[src/rtl/bypass_scoreboard_pkg.sv]
// bypass_scoreboard_pkg
//   Shared constants for the bypass scoreboard and its per-port selector:
//   parameter defaults, slot field widths, the hard-wired zero register and
//   the pipeline stage indices that the slot numbering follows.
package bypass_scoreboard_pkg;

  // Stage indices; slot k of the scoreboard mirrors pipeline stage k
  localparam int STAGE_EX  = 0;
  localparam int STAGE_MEM = 1;
  localparam int STAGE_WB  = 2;

  // Parameter defaults for bypass_scoreboard
  localparam int DEFAULT_DATA_W     = 32;
  localparam int DEFAULT_ADDR_W     = 5;
  localparam int DEFAULT_NUM_RD     = 2;
  localparam int DEFAULT_DEPTH      = STAGE_WB + 1;
  localparam int DEFAULT_LOAD_STAGE = STAGE_MEM;
  localparam int DEFAULT_CNT_W      = 16;

  // Register 0 is hard-wired to zero: it is never forwarded or written back
  localparam int REG_ZERO = 0;

  // Slot flags: valid, we, isLoad, rdy (one bit each)
  localparam int SLOT_FLAG_W = 4;

  // Total bits held by one slot (flags + destination + data)
  function automatic int slotWidth(input int dataW, input int addrW);
    return SLOT_FLAG_W + addrW + dataW;
  endfunction

endpackage

[src/rtl/bypass_select.sv]
// bypass_select
//   Forwarding selector for one read port. Finds the youngest (lowest index)
//   slot whose destination matches the port's source register and reports
//   whether it hit, whether that producer's data is ready, and the data.
//
// Ports:
//   slotValid/slotWe/slotRdy  in  DEPTH           per-slot flags
//   slotRd                    in  DEPTH x ADDR_W  per-slot destination
//   slotData                  in  DEPTH x DATA_W  per-slot result
//   rdEn                      in  1               port read enable
//   rdAddr                    in  ADDR_W          port source register
//   hit                       out 1               some slot matches
//   rdy                       out 1               youngest match has data
//   data                      out DATA_W          youngest match's data
module bypass_select
  import bypass_scoreboard_pkg::*;
#(
  parameter int DATA_W = DEFAULT_DATA_W,
  parameter int ADDR_W = DEFAULT_ADDR_W,
  parameter int DEPTH  = DEFAULT_DEPTH
) (
  input  logic [DEPTH-1:0]             slotValid,
  input  logic [DEPTH-1:0]             slotWe,
  input  logic [DEPTH-1:0]             slotRdy,
  input  logic [DEPTH-1:0][ADDR_W-1:0] slotRd,
  input  logic [DEPTH-1:0][DATA_W-1:0] slotData,
  input  logic                         rdEn,
  input  logic [ADDR_W-1:0]            rdAddr,
  output logic                         hit,
  output logic                         rdy,
  output logic [DATA_W-1:0]            data
);

  logic [DEPTH-1:0] match;

  // A slot matches when it will write this port's source register;
  // register 0 is excluded so a write to r0 can never be forwarded.
  always_comb begin
    match = '0;
    for (int k = 0; k < DEPTH; k++) begin
      match[k] = slotValid[k] & slotWe[k] & rdEn
               & (slotRd[k] != ADDR_W'(REG_ZERO))
               & (slotRd[k] == rdAddr);
    end
  end

  // Priority encoder: scanning oldest to youngest lets the youngest match
  // overwrite any older one, so an unready young producer is never masked
  // by an older ready one.
  always_comb begin
    hit  = 1'b0;
    rdy  = 1'b0;
    data = '0;
    for (int k = DEPTH - 1; k >= 0; k--) begin
      if (match[k]) begin
        hit  = 1'b1;
        rdy  = slotRdy[k];
        data = slotData[k];
      end
    end
  end

endmodule

[src/rtl/bypass_scoreboard.sv]
// bypass_scoreboard
//   Tracks in-flight register writes over DEPTH pipeline slots (slot 0 = EX,
//   slot DEPTH-1 = WB), forwards the youngest ready producer to each of
//   NUM_RD read ports, and raises stall when the youngest producer is a load
//   whose data has not arrived. The last slot drives the register-file write
//   port. LOAD_STAGE must be less than DEPTH-1.
//
// Ports:
//   clk, rst_n          in   clock, synchronous active-low reset
//   freeze              in   hold every slot (no shift, no load capture)
//   in_valid/in_we      in   instruction entering slot 0, writes a register
//   in_rd/in_is_load    in   destination, result comes from memory
//   in_data             in   ALU result (ignored for loads)
//   ld_data             in   load data for the load in slot LOAD_STAGE
//   rd_en/rd_addr       in   per-port read enable and packed source regs
//   rf_data             in   packed register-file read data
//   out_data            out  packed forwarded operands
//   stall               out  load-use hazard
//   wb_we/wb_rd/wb_data out  register-file write port
//   stall_cnt           out  saturating count of stalled cycles
module bypass_scoreboard
  import bypass_scoreboard_pkg::*;
#(
  parameter int DATA_W     = DEFAULT_DATA_W,
  parameter int ADDR_W     = DEFAULT_ADDR_W,
  parameter int NUM_RD     = DEFAULT_NUM_RD,
  parameter int DEPTH      = DEFAULT_DEPTH,
  parameter int LOAD_STAGE = DEFAULT_LOAD_STAGE,
  parameter int CNT_W      = DEFAULT_CNT_W
) (
  input  logic                     clk,
  input  logic                     rst_n,
  input  logic                     freeze,
  input  logic                     in_valid,
  input  logic                     in_we,
  input  logic [ADDR_W-1:0]        in_rd,
  input  logic                     in_is_load,
  input  logic [DATA_W-1:0]        in_data,
  input  logic [DATA_W-1:0]        ld_data,
  input  logic [NUM_RD-1:0]        rd_en,
  input  logic [NUM_RD*ADDR_W-1:0] rd_addr,
  input  logic [NUM_RD*DATA_W-1:0] rf_data,
  output logic [NUM_RD*DATA_W-1:0] out_data,
  output logic                     stall,
  output logic                     wb_we,
  output logic [ADDR_W-1:0]        wb_rd,
  output logic [DATA_W-1:0]        wb_data,
  output logic [CNT_W-1:0]         stall_cnt
);

  logic [DEPTH-1:0]             slotValid;
  logic [DEPTH-1:0]             slotWe;
  logic [DEPTH-1:0]             slotRdy;
  logic [DEPTH-1:0][ADDR_W-1:0] slotRd;
  logic [DEPTH-1:0][DATA_W-1:0] slotData;
  // Only slots up to LOAD_STAGE need to remember a pending load; past that
  // point the data has been captured and rdy says everything.
  logic [LOAD_STAGE:0]          slotIsLoad;
  logic [CNT_W-1:0]             stallCnt;

  logic loadCapture;
  assign loadCapture = slotValid[LOAD_STAGE] & slotIsLoad[LOAD_STAGE];

  // Control state: valid/rdy shift with the pipeline, and a load leaving
  // LOAD_STAGE becomes ready in the next slot. The stall counter keeps
  // counting while frozen because a frozen stall is still a lost cycle.
  always_ff @(posedge clk) begin
    if (!rst_n) begin
      slotValid  <= '0;
      slotRdy    <= '0;
      slotIsLoad <= '0;
      stallCnt   <= '0;
    end else begin
      if (stall && (stallCnt != '1)) begin
        stallCnt <= stallCnt + CNT_W'(1);
      end
      if (!freeze) begin
        slotValid <= {slotValid[DEPTH-2:0], in_valid};
        slotRdy   <= {slotRdy[DEPTH-2:0], ~in_is_load};
        for (int k = LOAD_STAGE; k > 0; k--) begin
          slotIsLoad[k] <= slotIsLoad[k-1];
        end
        slotIsLoad[0] <= in_is_load;
        if (loadCapture) begin
          slotRdy[LOAD_STAGE+1] <= 1'b1;
        end
      end
    end
  end

  // Datapath fields need no reset: nothing reads them while valid is low.
  always_ff @(posedge clk) begin
    if (!freeze) begin
      slotWe   <= {slotWe[DEPTH-2:0], in_we};
      slotRd   <= {slotRd[DEPTH-2:0], in_rd};
      slotData <= {slotData[DEPTH-2:0], in_data};
      if (loadCapture) begin
        slotData[LOAD_STAGE+1] <= ld_data;
      end
    end
  end

  assign wb_we     = slotValid[DEPTH-1] & slotWe[DEPTH-1]
                   & (slotRd[DEPTH-1] != ADDR_W'(REG_ZERO));
  assign wb_rd     = slotRd[DEPTH-1];
  assign wb_data   = slotData[DEPTH-1];
  assign stall_cnt = stallCnt;

  logic [NUM_RD-1:0]             portHit;
  logic [NUM_RD-1:0]             portRdy;
  logic [NUM_RD-1:0][DATA_W-1:0] portData;

  for (genvar i = 0; i < NUM_RD; i++) begin : gPort
    bypass_select #(
      .DATA_W (DATA_W),
      .ADDR_W (ADDR_W),
      .DEPTH  (DEPTH)
    ) uSelect (
      .slotValid (slotValid),
      .slotWe    (slotWe),
      .slotRdy   (slotRdy),
      .slotRd    (slotRd),
      .slotData  (slotData),
      .rdEn      (rd_en[i]),
      .rdAddr    (rd_addr[i*ADDR_W +: ADDR_W]),
      .hit       (portHit[i]),
      .rdy       (portRdy[i]),
      .data      (portData[i])
    );

    // An unready hit falls back to rf_data; stall tells decode not to use it
    assign out_data[i*DATA_W +: DATA_W] = (portHit[i] & portRdy[i]) ?
                                          portData[i] :
                                          rf_data[i*DATA_W +: DATA_W];
  end

  assign stall = |(portHit & ~portRdy);

endmodule

[config.mk]
export PLATFORM = asap7
export DESIGN_NAME = bypass_scoreboard
export DESIGN_NICKNAME = d
export VERILOG_FILES = /design/src/rtl/bypass_scoreboard_pkg.sv /design/src/rtl/bypass_select.sv /design/src/rtl/bypass_scoreboard.sv
export SDC_FILE = /design/constraint.sdc
export NUM_CORES = 1
export LEC_CHECK = 0
export BUFFER_PORTS_ARGS = -buffer_cell BUFx2_ASAP7_75t_R
export CAP_MARGIN = 20
export CORE_ASPECT_RATIO = 1.2
export CORE_MARGIN = 2
export CORE_UTILIZATION = 55
export CORNER = TC
export CTS_BUF_LIST = BUFx8_ASAP7_75t_R
export DETAILED_ROUTE_END_ITERATION = 10
export GPL_TIMING_DRIVEN = 0
export PLACE_DENSITY = 0.84
export SETUP_SLACK_MARGIN = 50.0
export SLEW_MARGIN = 20
export SYNTH_ARGS = -nofsm -noshare
export SYNTH_HDL_FRONTEND = slang
export SYNTH_SLANG_ARGS = --single-unit
[constraint.sdc]
# times in ps, capacitances in fF
create_clock -name clk -period 600 [get_ports clk]
set_input_delay 120 -clock clk [delete_from_list [all_inputs] [get_ports clk]]
set_output_delay 120 -clock clk [all_outputs]
set_load 10 [all_outputs]
[asap7_excerpts/config.mk]
# From asap7/config.mk (excerpt)
# A value set with ?= is a default, which the design's own settings replace.
export DONT_USE_CELLS          = *x1p*_ASAP7* *xp*_ASAP7*
export DONT_USE_CELLS          += SDF* ICG*
export PLACE_DENSITY ?= 0.60
export MIN_ROUTING_LAYER       ?= M2
export MIN_CLK_ROUTING_LAYER   ?= M4
export MAX_ROUTING_LAYER       ?= M7
[asap7_excerpts/tech.lef]
# From asap7/lef/asap7_tech_1x_201209.lef (excerpt)
LAYER M1
  TYPE ROUTING ;
  DIRECTION VERTICAL ;
  PITCH 0.036 ;
  WIDTH 0.018 ;
END M1
LAYER M2
  TYPE ROUTING ;
  DIRECTION HORIZONTAL ;
  WIDTH 0.018 ;
  PITCH 0.045 0.036 ;
END M2
LAYER M3
  TYPE ROUTING ;
  DIRECTION VERTICAL ;
  PITCH 0.036 ;
  WIDTH 0.018 ;
END M3
LAYER M4
  TYPE ROUTING ;
  DIRECTION HORIZONTAL ;
  PITCH 0.048 ;
  WIDTH 0.024 ;
END M4
LAYER M5
  TYPE ROUTING ;
  DIRECTION VERTICAL ;
  PITCH 0.048 ;
  WIDTH 0.024 ;
END M5
LAYER M6
  TYPE ROUTING ;
  DIRECTION HORIZONTAL ;
  PITCH 0.064 ;
  WIDTH 0.032 ;
END M6
LAYER M7
  TYPE ROUTING ;
  DIRECTION VERTICAL ;
  PITCH 0.064 ;
  WIDTH 0.032 ;
  TYPE ROUTING ;
  DIRECTION VERTICAL ;
END M7
# From asap7/lef/asap7sc7p5t_28_R_1x_220121a.lef (excerpt)
SITE asap7sc7p5t
  CLASS CORE ;
  SIZE 0.054 BY 0.270 ;
END asap7sc7p5t
[asap7_excerpts/setRC.tcl]
# From asap7/setRC.tcl (excerpt)
# Resistance in kohm and capacitance in fF, per um of wire. Final timing uses extracted values instead.
set_layer_rc -layer M2 -resistance 4.62311E-02 -capacitance 1.84542E-01
set_layer_rc -layer M3 -resistance 3.63251E-02 -capacitance 1.53955E-01
set_layer_rc -layer M4 -resistance 2.03083E-02 -capacitance 1.89434E-01
set_layer_rc -layer M5 -resistance 1.93005E-02 -capacitance 1.71593E-01
set_layer_rc -layer M6 -resistance 1.18619E-02 -capacitance 1.76146E-01
set_layer_rc -layer M7 -resistance 1.25311E-02 -capacitance 1.47030E-01
set_wire_rc -signal -resistance 3.23151E-02 -capacitance 1.73323E-01
set_wire_rc -clock -resistance 5.13971E-02 -capacitance 1.44549E-01
[asap7_excerpts/cells.lib]
/* Excerpt of the cell library that the flow read, with its values unchanged. It holds, for a
   selection of cell families, the type with the most instances after synthesis of the first run.
   Some cells of the worst setup path after layout of the first run are included. Delay tables are
   given for some arcs of that path, cut to the rows and columns near its slews and loads. Where
   several tables fit an arc's edges, the slowest sets its delay; tables that set no delay on this
   path are left out. Further tables are examples, with their first few index points only. All files
   have the units and conditions of the first. Everything else is left out. */
/* asap7/lib/NLDM/asap7sc7p5t_AO_RVT_TT_nldm_211120.lib.gz */
library (asap7sc7p5t_AO_RVT_TT_nldm_211120) {
  delay_model : table_lookup;
  capacitive_load_unit (1,ff);
  leakage_power_unit : "1pW";
  time_unit : "1ps";
  voltage_unit : "1V";
  nom_temperature : 25;
  nom_voltage : 0.7;
  operating_conditions (PVT_0P7V_25C) {
    process : 1;
    temperature : 25;
    voltage : 0.7;
  }
  lu_table_template (delay_template_7x7_x1) {
    variable_1 : input_net_transition;
    variable_2 : total_output_net_capacitance;
  }
  cell (AO21x1_ASAP7_75t_R) {
    area : 0.08748;
    leakage_power () {
      value : 121.333;
    }
    pin (Y) {
      direction : output;
      function : "(A1 * A2) + (B)";
    }
    pin (A1) {
      direction : input;
      capacitance : 0.556025;
    }
    pin (A2) {
      direction : input;
      capacitance : 0.57002;
    }
    pin (B) {
      direction : input;
      capacitance : 0.570737;
    }
  }
  cell (AO21x2_ASAP7_75t_R) {
    area : 0.10206;
    pin (Y) {
      direction : output;
      function : "(A1 * A2) + (B)";
      timing () {
        related_pin : "B";
        timing_sense : positive_unate;
        timing_type : combinational;
        when : "(!A1 * A2)";
        cell_fall (delay_template_7x7_x1) {
          index_1 ("5, 10, 20");
          index_2 ("1.44, 2.88");
          values ( \
            "25.3696, 28.8538", \
            "26.6295, 30.1124", \
            "29.1894, 32.6963" \
          );
        }
      }
    }
    pin (A1) {
      direction : input;
      capacitance : 0.556339;
    }
    pin (A2) {
      direction : input;
      capacitance : 0.5718;
    }
    pin (B) {
      direction : input;
      capacitance : 0.572446;
    }
  }
}
/* asap7/lib/NLDM/asap7sc7p5t_INVBUF_RVT_TT_nldm_220122.lib.gz */
library (asap7sc7p5t_INVBUF_RVT_TT_nldm_211120) {
  lu_table_template (delay_template_7x7_x1) {
    variable_1 : input_net_transition;
    variable_2 : total_output_net_capacitance;
  }
  cell (BUFx2_ASAP7_75t_R) {
    area : 0.0729;
    leakage_power () {
      value : 136.426;
    }
    pin (Y) {
      direction : output;
      function : "A";
    }
    pin (A) {
      direction : input;
      capacitance : 0.534279;
    }
  }
  cell (BUFx3_ASAP7_75t_R) {
    area : 0.08748;
    pin (Y) {
      direction : output;
      function : "A";
      timing () {
        related_pin : "A";
        timing_sense : positive_unate;
        timing_type : combinational;
        cell_rise (delay_template_7x7_x1) {
          index_1 ("5, 10");
          index_2 ("2.88, 5.76, 11.52");
          values ( \
            "17.743, 21.9643, 29.8402", \
            "19.5031, 23.7218, 31.6066" \
          );
        }
      }
    }
    pin (A) {
      direction : input;
      capacitance : 0.62959;
    }
  }
}
/* asap7/lib/NLDM/asap7sc7p5t_OA_RVT_TT_nldm_211120.lib.gz */
library (asap7sc7p5t_OA_RVT_TT_nldm_211120) {
  lu_table_template (delay_template_7x7_x1) {
    variable_1 : input_net_transition;
    variable_2 : total_output_net_capacitance;
  }
  cell (OA211x2_ASAP7_75t_R) {
    area : 0.11664;
    pin (Y) {
      direction : output;
      function : "(A1 * B * C) + (A2 * B * C)";
      timing () {
        related_pin : "C";
        timing_sense : positive_unate;
        timing_type : combinational;
        when : "(A1 * A2 * B)";
        cell_fall (delay_template_7x7_x1) {
          index_1 ("10, 20");
          index_2 ("1.44, 2.88");
          values ( \
            "38.6479, 42.7264", \
            "42.104, 46.1781" \
          );
        }
      }
    }
    pin (A1) {
      direction : input;
      capacitance : 0.488092;
    }
    pin (A2) {
      direction : input;
      capacitance : 0.516908;
    }
    pin (B) {
      direction : input;
      capacitance : 0.393812;
    }
    pin (C) {
      direction : input;
      capacitance : 0.404454;
    }
  }
}
/* asap7/lib/NLDM/asap7sc7p5t_SEQ_RVT_TT_nldm_220123.lib */
library (asap7sc7p5t_SEQ_RVT_TT_nldm_220123) {
  power_lut_template (passive_power_template_7x1) {
    variable_1 : input_transition_time;
  }
  cell (DFFHQNx1_ASAP7_75t_R) {
    area : 0.2916;
    leakage_power () {
      value : 229.737;
    }
    pin (QN) {
      direction : output;
      function : "IQN";
    }
    pin (CLK) {
      direction : input;
      capacitance : 0.474736;
      internal_power () {
        when : "(!D * !QN)";
        fall_power (passive_power_template_7x1) {
          index_1 ("5, 10, 20");
          values ( \
            "0.573837, 0.570405, 0.564506" \
          );
        }
      }
    }
    pin (D) {
      direction : input;
      capacitance : 0.558822;
    }
    ff (IQN,IQNN) {
      clocked_on : "CLK";
      next_state : "!D";
    }
  }
}
/* asap7/lib/NLDM/asap7sc7p5t_SIMPLE_RVT_TT_nldm_211120.lib.gz */
library (asap7sc7p5t_SIMPLE_RVT_TT_nldm_211120) {
  lu_table_template (delay_template_7x7_x1) {
    variable_1 : input_net_transition;
    variable_2 : total_output_net_capacitance;
  }
  cell (AND3x4_ASAP7_75t_R) {
    area : 0.20412;
    pin (Y) {
      direction : output;
      function : "(A * B * C)";
      timing () {
        related_pin : "B";
        timing_sense : positive_unate;
        timing_type : combinational;
        cell_fall (delay_template_7x7_x1) {
          index_1 ("5, 10");
          index_2 ("2.88, 5.76, 11.52");
          values ( \
            "25.6297, 29.1055, 34.7789", \
            "27.2506, 30.7195, 36.4355" \
          );
        }
      }
    }
    pin (A) {
      direction : input;
      capacitance : 0.994911;
    }
    pin (B) {
      direction : input;
      capacitance : 0.952843;
    }
    pin (C) {
      direction : input;
      capacitance : 0.984791;
    }
  }
  cell (NAND2x1_ASAP7_75t_R) {
    area : 0.08748;
    leakage_power () {
      value : 91.2355;
    }
    pin (Y) {
      direction : output;
      function : "(!A) + (!B)";
    }
    pin (A) {
      direction : input;
      capacitance : 0.990183;
    }
    pin (B) {
      direction : input;
      capacitance : 0.990331;
    }
  }
  cell (NAND2x2_ASAP7_75t_R) {
    area : 0.1458;
    pin (Y) {
      direction : output;
      function : "(!A) + (!B)";
      timing () {
        related_pin : "B";
        timing_sense : negative_unate;
        timing_type : combinational;
        cell_rise (delay_template_7x7_x1) {
          index_1 ("10, 20");
          index_2 ("1.44, 2.88, 5.76");
          values ( \
            "10.295, 13.3457, 19.2224", \
            "13.4508, 16.9193, 22.8014" \
          );
        }
      }
    }
    pin (A) {
      direction : input;
      capacitance : 1.92205;
    }
    pin (B) {
      direction : input;
      capacitance : 2.03952;
    }
  }
  cell (OR4x1_ASAP7_75t_R) {
    area : 0.10206;
    pin (Y) {
      direction : output;
      function : "(A) + (B) + (C) + (D)";
      timing () {
        related_pin : "C";
        timing_sense : positive_unate;
        timing_type : combinational;
        cell_fall (delay_template_7x7_x1) {
          index_1 ("5, 10");
          index_2 ("0.72, 1.44");
          values ( \
            "35.9731, 40.037", \
            "37.0221, 41.0928" \
          );
        }
      }
    }
    pin (A) {
      direction : input;
      capacitance : 0.596175;
    }
    pin (B) {
      direction : input;
      capacitance : 0.551855;
    }
    pin (C) {
      direction : input;
      capacitance : 0.547777;
    }
    pin (D) {
      direction : input;
      capacitance : 0.567232;
    }
  }
  cell (XNOR2x2_ASAP7_75t_R) {
    area : 0.16038;
    pin (Y) {
      direction : output;
      function : "(A * B) + (!A * !B)";
      timing () {
        related_pin : "A";
        timing_sense : negative_unate;
        timing_type : combinational;
        when : "!B";
        cell_fall (delay_template_7x7_x1) {
          index_1 ("10, 20");
          index_2 ("1.44, 2.88, 5.76");
          values ( \
            "35.4331, 39.0641, 44.9863", \
            "38.5392, 42.1549, 48.0828" \
          );
        }
      }
    }
    pin (A) {
      direction : input;
      capacitance : 0.972655;
    }
    pin (B) {
      direction : input;
      capacitance : 0.940348;
    }
  }
}
# Word-level counts from Yosys, hierarchy flattened
# Cells that the tools add are included.
# word_totals
elab_cells	74
output_inout_bits	119
ff_bits	138
input_bits	151
# op_classes
mux	22
reduce_logical	5
add_sub_neg	1
n_eq_ne	7
bitwise_logic	28
# ops
op	count
$mux W32	9
$eq A5 B5 Y1	6
$and A1 B1 Y1	25
$add A16 B1 Y16 const B	1
$ne A16 B16 Y1 const B	1
$reduce_bool A5 Y1	3
$mux W1	13
$and A2 B2 Y2	1
$not A2 Y2	1
$reduce_or A2 Y1	1
$logic_and A1 B1 Y1	1
$not A1 Y1	1

# Longest topological paths before layout
# Gate-level depths: netlist of the first run.
# depth
ltp_word	11
mapped_depth	11
ltp_nobuf	8

# Modules after synthesis
# Synthesis of the first run repeated with hierarchy kept, for this count alone.
# hier_totals
hier_cells	1188
area_unflattened_um2	136.644
# by_module_without_submodules
mod	area_each_um2	seq_area_each_um2	cells_each	n_inst
bypass_scoreboard	97.919	40.241	838	1
bypass_select	19.362	0.000	175	2

# Worst setup path before layout of the first run
# No wires, ideal clock.
# synth_timing
kind	input to output
startpoint	input port rd_addr[0]
endpoint	output port out_data[30]
n_path_buf	2
t_required_ps	480.0
t_arrival_ps	451.9
cell_stages	9
setup_slack_ps	28.1
path_cell_list	XNOR2x2 OR5x1 OR5x1 BUFx3 NAND2x1 BUFx2 OAI22x1 OA211x2 AO21x1
# synth_via
elab_chain_len	7
elab_cells_between_ends	17
cone_classes	eq/ne: 3; mux: 10; bitwise: 4
# synth_lines
item	line_no	source
from (decl)	bypass_scoreboard.sv:41	input logic [NUM_RD*ADDR_W-1:0] rd_addr,
$eq A5 B5 Y1	bypass_select.sv:43	& (slotRd[k] == rdAddr);
$and A1 B1 Y1	bypass_select.sv:43	
$mux W1 (3 in a row)	bypass_select.sv:55	if (match[k]) begin
$and A1 B1 Y1	bypass_scoreboard.sv:132	assign out_data[i*DATA_W +: DATA_W] = (portHit[i] & portRdy[i]) ?
$mux W32 *	bypass_scoreboard.sv:132	
to (decl)	bypass_scoreboard.sv:43	output logic [NUM_RD*DATA_W-1:0] out_data,
# Every way passes the cells marked *; elsewhere a longest branch is shown, timed or not.

# Final worst setup path of the first run
# layout_timing
startpoint	input port rd_addr[9]
endpoint	output port out_data[47]
# The elaborated chain is that of the path after synthesis.

# Cells and area after synthesis of the first run, for the excerpt's cell types
# synth_cells_by_type
cell	count	total_area_um2
NAND2x1	156	13.647
DFFHQNx1	138	40.241
AO21x1	113	9.885
BUFx2	110	8.019
OA211x2	104	12.131
XNOR2x2	15	2.406
OR4x1	8	0.816
BUFx3	2	0.175
NAND2x2	1	0.146
other types (28)	379	36.552
total	1026	124.017

# Slew, load and delay along the final worst setup path of the first run
# Extracted parasitics: loads include the wires, and delays are computed at the effective capacitance, not at the whole load.
# layout_launch
kind	input to output
input_arrival_ps	120.0
# layout_arcs
cell	arc	edge_in_out	wire_delay_in_ps	input_transition_ps	fanout	load_cap_fF	cell_delay_ps
BUFx3	A->Y	rise->rise	0.1	0.2	3	3.41	16.6
XNOR2x2	A->Y	rise->fall	0.5	14.7	1	0.66	34.9
OR4x1	C->Y	fall->fall	0.0	9.5	1	0.78	37.2
OR4x1	A->Y	fall->fall	0.0	14.2	1	1.27	36.6
BUFx6f	A->Y	fall->fall	0.1	17.9	3	3.46	20.8
AND3x4	B->Y	fall->fall	0.3	8.9	2	3.03	27.0
NAND2x2	B->Y	fall->rise	0.4	12.5	2	1.68	11.5
AOI22x1	B1->Y	rise->fall	0.2	18.1	7	7.94	32.5
BUFx3	A->Y	fall->fall	1.5	61.7	5	3.78	36.3
OA211x2	C->Y	fall->fall	0.6	15.6	1	1.09	39.6
AO21x2	B->Y	fall->fall	0.1	14.1	1	1.54	27.9
BUFx6f	A->Y	fall->fall	0.2	12.1	1	10.41	23.0
# layout_capture
t_arrival_ps	469.4
t_required_ps	480.0
setup_slack_ps	10.6

==> impl_metrics.py, run 1 <==
metrics = {
    "outcome": {
        "result_of_the_run": "finished clean",
    },
    "synthesis": {
        "yosys.area.top_type": "DFFHQNx1_ASAP7_75t_R",
        "synthFlopType": "DFFHQNx1_ASAP7_75t_R",
        "synth_nets": 1177,
        "synth_top_cell_area_share_pct": 32.4,
        "post_synthesis_cell_type_count": 37,
        "synth_async_sr_flop_share_pct": 0,
        "synthesis.instances": 1026,
        "syn_area_per_cell_um2": 0.121,
        "synth-seq-area-share_pct": 32.4,
        "yosys_warnings": 1,
        "netlist_top_cells_area": "DFFHQNx1_ASAP7_75t_R (32%), NAND2x1_ASAP7_75t_R (11%), OA211x2_ASAP7_75t_R (9.8%)",
        "synth-seq-cells": 138,
        "synth.top_cells.by_count": "NAND2x1_ASAP7_75t_R (156), DFFHQNx1_ASAP7_75t_R (138), AO21x1_ASAP7_75t_R (113)",
        "synth.most_common_cell": "NAND2x1_ASAP7_75t_R",
        "synth_area_um2": 124,
    },
    "cells_and_area": {
        "multi_input_area_um2": 71.9,
        "layout.area.seq_um2": 40.3,
        "final_design_area_no_fill_um2": 162,
        "num_antenna_cells": 0,
        "layout.nets": 1500,
        "drive_gt1_share_pct": 57.4,
        "flow.area_growth_from_synthesis_pct": 30.8,
        "nFillCells": 1162,
        "layout.core_utilization_pct": 73.6,
    },
    "grt": {
        "grt_max_degree": 17,
        "grt_pass1_wl_um": 5560,
        "busiest_layer_in_global_routing": "M3",
        "grt_overflow": 0,
        "m4_usage_pct": 5.05,
        "grt_util_all_layers_pct": 12.1,
        "grt_util_m3_pct": 24.6,
        "first_global_vias": 10200,
        "globalRoutem2Util_pct": 23.4,
    },
    "timing": {
        "setup_viol": 0,
        "timing_max_transition_violations_final": 0,
        "max_slew.worst_pin.slew_ps": 97.4,
        "clock_skew_ps": 4.35,
        "timing.final.crit_period_ps": 589,
        "layout_worst_path_cycle_share_pct": 98.2,
        "rsz0062_at_grt": "yes",
        "tns_ps": 0,
        "hold-worst-slack_ps": 56.9,
        "final_hold_viol_count": 0,
        "max_slew_margin_pct": 69.6,
        "fmax_mhz": 1700,
    },
    "clock_tree": {
        "clock_sinks": 138,
        "ctsLongestPathBuffers": 2,
        "cts-buffers-inserted": 17,
        "clk_pin_slew_ps": 18,
        "cts_max_level": 4,
        "tritoncts": "done",
        "clock_tree_root_driver_cell": "BUFx8_ASAP7_75t_R",
        "insertion_delay_ps": 64,
    },
    "detailed_routing": {
        "detail_route.first_pass.iterations": 4,
        "drc_violation_count_after_routing": 0,
        "total_number_of_vias": 10900,
        "routed_wirelength_um": 3770,
        "detail_route.iter0.violations": 203,
        "wl_per_cell_um": 2.55,
        "vias_per_cell": 7.34,
        "ant_nets": 0,
    },
    "pwr": {
        "ir_worst_vdd_v": 0.00190,
        "power_density_nw_per_um2": 4940,
        "totalPowerFinal_mw": 0.802,
        "p_leak_nw": 161,
    },
    "setup_path": {
        "worst_ep_arrival_time_ps": 469,
        "worst-path-buf-inv": 4,
        "criticalPathCategory": "in2out",
        "timing.critical_path.slowest_cell_delay_ps": 40,
        "worst_setup_path_end_kind": "output port",
        "worstSetupStartpointType": "input port",
        "crit_path_max_fanout": 7,
        "worstPathCellList": "BUFx3 -> XNOR2x2 -> OR4x1 -> OR4x1 -> BUFx6f -> AND3x4 -> NAND2x2 -> AOI22x1 -> BUFx3 -> OA211x2 -> AO21x2 -> BUFx6f",
        "crit_required_ps": 480,
        "critical-path-top-delay-family": "simple AND/OR/NAND/NOR gates",
        "cpMaxStageDelayCell": "OA211x2_ASAP7_75t_R",
    },
    "placed_design": {
        "gpl.final_weighted_congestion": 0.588,
        "dpl_cell_area_um2": 148,
        "numPortBuffers": 269,
        "hpwl_um": 2800,
    },
    "worst_hold_path": {
        "hp-class": "reg2reg",
    },
    "die": {
        "floorplan.die_area_um2": 362,
        "floorplan.die.height_um": 20.4,
        "initial_util_pct": 56.3,
        "io_pins": 270,
        "die_width_um": 17.7,
        "design.core.area_um2": 220,
        "row_count": 60,
    },
    "flow_run": {
        "timing.max_cap.violations": 0,
    },
}
-- layout make-up --
cell class,instances,area share [%]
inverters,107,2.89
clock inverters,14,0.746
well taps,120,2.16
plain buffers,114,5.87
flip-flops and latches,138,24.8
multi-input cells,667,44.3
clock buffers,18,1.94
repair buffers,304,17.3
-- worst paths after layout --
kind	start	endpoint	slack (ps)	depth (start not counted)
worst max-delay path	rd_addr[9]	out_data[47]	11	12
worst min-delay path	stall_cnt[7]	stall_cnt[7]	57	1
worst max register to register	slotRd[6]	stall_cnt[11]	165	14
worst min register to register	stall_cnt[7]	stall_cnt[7]	57	1
-- where the power goes --
part | internal, mW | switching (mW) | leakage [nW]
Combinational | 0.106 | 0.127 | 124
Sequential | 0.305 | 0.0340 | 31.5
Clock | 0.112 | 0.118 | 5.70
-- kinds of logic (layout without fill, tap and decap cells) --
group                     Yosys count  after routing  share of synthesized area, %
AOI/OAI and AO/OA                 380            380                          34.4
xor gates and xnor gates           26             26                          3.36
buffers and inverters             221            557                          10.7
DFF                               138            138                          32.4
and+or+nand+nor                   261            261                          19.1
-- worst reg2reg max path: cells and delay by family (launching register included) --
family,cells,stage delay [ps]
buffers and inverters,6,139
AND/OR/NAND/NOR,4,99
AO/OA/AOI/OAI,3,84
flip-flops,1,66
XOR/XNOR,1,34
-- through the flow --
| stage | cells | setup slack (ps) |
|---|---|---|
| after detailed placement | 1415 | -20.8 |
| after CTS | 1479 | 13.7 |
| after global routing | 1482 | 2.54 |
| after global placement | 1415 | -20.6 |
| final | 1482 | 10.6 |
| after floorplan | 1026 | 45.7 |
-- placed cells by master (no fill, tap or decap), types with 2 or more instances in the layout --
master and count:
AND2x2_ASAP7_75t_R 43, AND3x1_ASAP7_75t_R 10, AND4x1_ASAP7_75t_R 6, AND5x1_ASAP7_75t_R 2, AO21x1_ASAP7_75t_R 53, AO21x2_ASAP7_75t_R 60
AOI211x1_ASAP7_75t_R 2, AOI21x1_ASAP7_75t_R 35, AOI22x1_ASAP7_75t_R 2, BUFx2_ASAP7_75t_R 290, BUFx3_ASAP7_75t_R 40, BUFx4f_ASAP7_75t_R 2
BUFx6f_ASAP7_75t_R 85, BUFx8_ASAP7_75t_R 18, DFFHQNx1_ASAP7_75t_R 136, DFFHQNx2_ASAP7_75t_R 2, INVx1_ASAP7_75t_R 107, INVx2_ASAP7_75t_R 3
INVx4_ASAP7_75t_R 5, INVx5_ASAP7_75t_R 3, INVx6_ASAP7_75t_R 2, NAND2x1_ASAP7_75t_R 153, NAND2x2_ASAP7_75t_R 4, NAND3x1_ASAP7_75t_R 2
NOR2x1_ASAP7_75t_R 9, NOR3x1_ASAP7_75t_R 2, OA211x2_ASAP7_75t_R 104, OA21x2_ASAP7_75t_R 49, OA22x2_ASAP7_75t_R 32, OAI21x1_ASAP7_75t_R 5
OAI22x1_ASAP7_75t_R 32, OR2x2_ASAP7_75t_R 4, OR3x1_ASAP7_75t_R 9, OR4x1_ASAP7_75t_R 8, OR5x1_ASAP7_75t_R 4, XNOR2x2_ASAP7_75t_R 15
XOR2x2_ASAP7_75t_R 11
-- flip-flops by register name, indices dropped and copies added, names as in the netlist --
signal and cells:
slotValid 3, stall_cnt 16, slotWe 3, wb_data 32
slotIsLoad 2, slotRdy 3, slotRd 10, wb_rd 5
slotData 64
-- metal layers --
layer	up-vias	routed length (um)
M3	861	1740
M4	221	489
M1	4147	-
M2	5636	1220
M5	4	321
M7	-	6
M6	2	1
-- what timing repair did --
item                                    CTS  global route
gates resized for setup                 255            14
pin swaps                                57            21
setup buffers                            23             3
endpoints found under the setup margin   65            65
gates cloned                              9             0
hold buffers                              0             0
No activity file was read; power rests on OpenSTA's default activity.
==> run 2, diff against run 1 <==
CORE_UTILIZATION = 54   (was 55)
CTS_BUF_LIST = BUFx8_ASAP7_75t_R BUFx16f_ASAP7_75t_R   (was BUFx8_ASAP7_75t_R)
PLACE_DENSITY = 0.82   (was 0.84)
==> run 2 against run 1 <==
  * Critical path type is now reg2out
  * First-iteration DRC count increased by 6.4%
  * Total power rose by 20%
  * Largest cell class unchanged
  * Via count barely moved
  * Clock skew grew 3.9 ps
  * Sequential power about the same
  * Sequential share of layout area is 0.49 points lower
  * Setup slack got worse by 13 ps
  * Combinational power barely moved
  * Die area increased by 1.5%
  * Cell area up 2.0%
  * The run now ends with negative setup slack unresolved
==> impl_metrics.py, run 2 (synthesis results as in run 1) <==
metrics = {
    "die": {
        "io_pins": 270,
        "initial_util_pct": 55.6,
        "die_width_um": 17.8,
        "floorplan.die.height_um": 20.6,
        "row_count": 60,
        "design.core.area_um2": 223,
        "floorplan.die_area_um2": 367,
    },
    "placed_design": {
        "hpwl_um": 2790,
        "numPortBuffers": 269,
        "gpl.final_weighted_congestion": 0.575,
        "dpl_cell_area_um2": 148,
    },
    "cells_and_area": {
        "num_antenna_cells": 0,
        "drive_gt1_share_pct": 57.3,
        "nFillCells": 1151,
        "flow.area_growth_from_synthesis_pct": 33.4,
        "highest_count_cells_in_the_layout_ignoring_fill_and_taps": "BUFx2_ASAP7_75t_R (296), NAND2x1_ASAP7_75t_R (154), DFFHQNx1_ASAP7_75t_R (137)",
        "register_with_the_most_flip_flops": "slotData",
        "multi_input_area_um2": 71.9,
        "final_design_area_no_fill_um2": 165,
        "largest_register_ff_count": 64,
        "layout.area.seq_um2": 40.3,
        "layout.cells.most_common": "BUFx2_ASAP7_75t_R",
        "layout.nets": 1500,
    },
    "detailed_routing": {
        "detail_route.iter0.violations": 216,
        "ant_nets": 0,
        "vias_per_cell": 7.34,
        "routed_wirelength_um": 3740,
        "total_number_of_vias": 10900,
        "detail_route.first_pass.iterations": 4,
        "drc_violation_count_after_routing": 0,
        "wl_per_cell_um": 2.52,
    },
    "timing": {
        "max_slew.worst_pin.slew_ps": 96.2,
        "timing_max_transition_violations_final": 0,
        "post-route-worst-setup-slack_ps": -2.49,
        "max_slew_margin_pct": 69.9,
        "final_hold_viol_count": 0,
        "timing.final.crit_period_ps": 602,
        "layout_worst_path_cycle_share_pct": 100,
        "setup_viol": 21,
        "hold-worst-slack_ps": 57.1,
        "fmax_mhz": 1660,
        "clock_skew_ps": 8.28,
        "rsz0062_at_grt": "yes",
    },
    "clock_tree": {
        "ctsLongestPathBuffers": 2,
        "cts_max_level": 4,
        "clock_tree_root_driver_cell": "BUFx8_ASAP7_75t_R",
        "cts-buffers-inserted": 17,
        "insertion_delay_ps": 81,
        "cts.hold.buffers_added": 0,
        "clk_pin_slew_ps": 13,
        "clock_sinks": 138,
        "tritoncts": "done",
    },
    "setup_path": {
        "worstPathCellList": "XNOR2x2 -> OR4x1 -> OR4x1 -> BUFx6f -> AND3x4 -> NAND2x2 -> AOI22x1 -> BUFx3 -> OA211x2 -> AO21x2 -> BUFx6f",
        "cpMaxStageDelayCell": "DFFHQNx1_ASAP7_75t_R",
        "worst_ep_arrival_time_ps": 482,
        "crit_path_max_fanout": 8,
        "worst_r2r_startpoint": "slotRd[6]",
        "worstSetupStartpointType": "flop",
        "crit_required_ps": 480,
        "r2r_setup_slack_ps": 157,
        "worst_setup_path_end_kind": "output port",
        "critical_path.reg2reg.endpoint": "stall_cnt[11]",
        "reg2reg_depth": 14,
        "timing.critical_path.slowest_cell_delay_ps": 67,
        "criticalPathCategory": "reg2out",
    },
    "grt": {
        "first_global_vias": 10200,
        "grt_util_all_layers_pct": 11.8,
        "grt_overflow": 0,
        "grt_max_degree": 17,
        "grt_pass1_wl_um": 5540,
    },
    "worst_hold_path": {
        "hold_endpoint": "stall_cnt[7]",
        "whs_path_depth": 1,
        "holdCritStartpoint": "stall_cnt[7]",
        "hp-class": "reg2reg",
    },
    "pwr": {
        "clockPowerShare_pct": 40.4,
        "p_leak_nw": 167,
        "comb_power_share_pct": 24.2,
        "power.share.switching_pct": 31.0,
        "total_switching_power_mw": 0.298,
        "ir_worst_vdd_v": 0.00257,
        "p_int_mw": 0.664,
        "power.share.sequential_pct": 35.4,
        "power_density_nw_per_um2": 5810,
    },
    "outcome": {
        "violations": "negative setup slack",
        "result_of_the_run": "finished with violations",
    },
    "flow_run": {
        "timing.max_cap.violations": 0,
    },
}
run 2: cell count changes in the layout (fill, tap and decap cells not counted), moves of 2 or more:
cell	previous run	this run
BUFx16f_ASAP7_75t_R	0	20
BUFx2_ASAP7_75t_R	290	296
BUFx3_ASAP7_75t_R	40	36
BUFx4f_ASAP7_75t_R	2	0
BUFx8_ASAP7_75t_R	18	3
INVx4_ASAP7_75t_R	5	0
INVx5_ASAP7_75t_R	3	1
INVx6_ASAP7_75t_R	2	4
run 2: worst max-delay path: cells and delay by family, from the launching register on:
kind                      cells  cell delay [ps]
buffers and inverters         3               80
xor gates and xnor gates      1               43
AOI/OAI and AO/OA             3              100
and+or+nand+nor               4              108
DFF                           1               67
run 2: how the worst max path moves through the flow:
stage | slack, ps | cells past startpoint | start | end
after floorplan | 46 | 10 | rd_addr[7] | out_data[35]
after global placement | -21 | 12 | rd_addr[7] | out_data[46]
after detailed placement | -20 | 12 | rd_addr[7] | out_data[48]
after CTS | -0.05 | 11 | slotRd[5] | out_data[48]
after global routing | -12 | 11 | slotRd[6] | out_data[47]
final | -2 | 11 | slotRd[6] | out_data[46]
run 2: cell type report:
cell class / instances / area share [%]
multi-input cells: 667 / 43.4
flip-flops and latches: 138 / 24.3
repair buffers: 304 / 16.9
plain buffers: 114 / 5.71
clock buffers: 23 / 4.19
inverters: 107 / 2.84
well taps: 120 / 2.12
clock inverters: 9 / 0.494
run 2: metrics by stage:
| stage | total power [mW] | setup TNS [ps] | setup WS [ps] | cells | utilization [%] |
|---|---|---|---|---|---|
| after detailed placement | 0.562 | -953 | -20.4 | 1415 | 66.4 |
| after global placement | 0.560 | -941 | -20.7 | 1415 | 66.4 |
| after global routing | 0.980 | -400 | -12.3 | 1482 | 74.2 |
| after CTS | 0.961 | -0.0503 | -0.0503 | 1476 | 73.8 |
| after floorplan | 0.510 | 0 | 45.7 | 1026 | - |
| final | 0.962 | -16.5 | -2.49 | 1482 | 74.2 |
run 2: repair_timing:
item / 4_1_cts / 5_1_grt
resized for setup: 245 / 15
setup buffers: 23 / 3
setup endpoints to repair: 65 / 65
pin swaps: 69 / 28
gates cloned: 6 / 3
run 2: power groups by stage:
| stage | logic [mW] | registers (mW) | clock network, mW |
|---|---|---|---|
| after floorplan | 0.166 | 0.344 | 0 |
| after global placement | 0.212 | 0.348 | 0 |
| after detailed placement | 0.214 | 0.348 | 0 |
| after CTS | 0.231 | 0.340 | 0.389 |
| after global routing | 0.240 | 0.342 | 0.398 |
| final | 0.232 | 0.341 | 0.389 |
run 2: metal layers:
| layer | vias up | wire length (um) | track usage [%] |
|---|---|---|---|
| M1 | 4147 | - | - |
| M2 | 5690 | 1210 | 23.6 |
| M3 | 817 | 1770 | 23.7 |
| M4 | 226 | 491 | 5.31 |
| M5 | 0 | 266 | 5.44 |
| M6 | 0 | 0 | 0 |
| M7 | - | 0 | 0 |
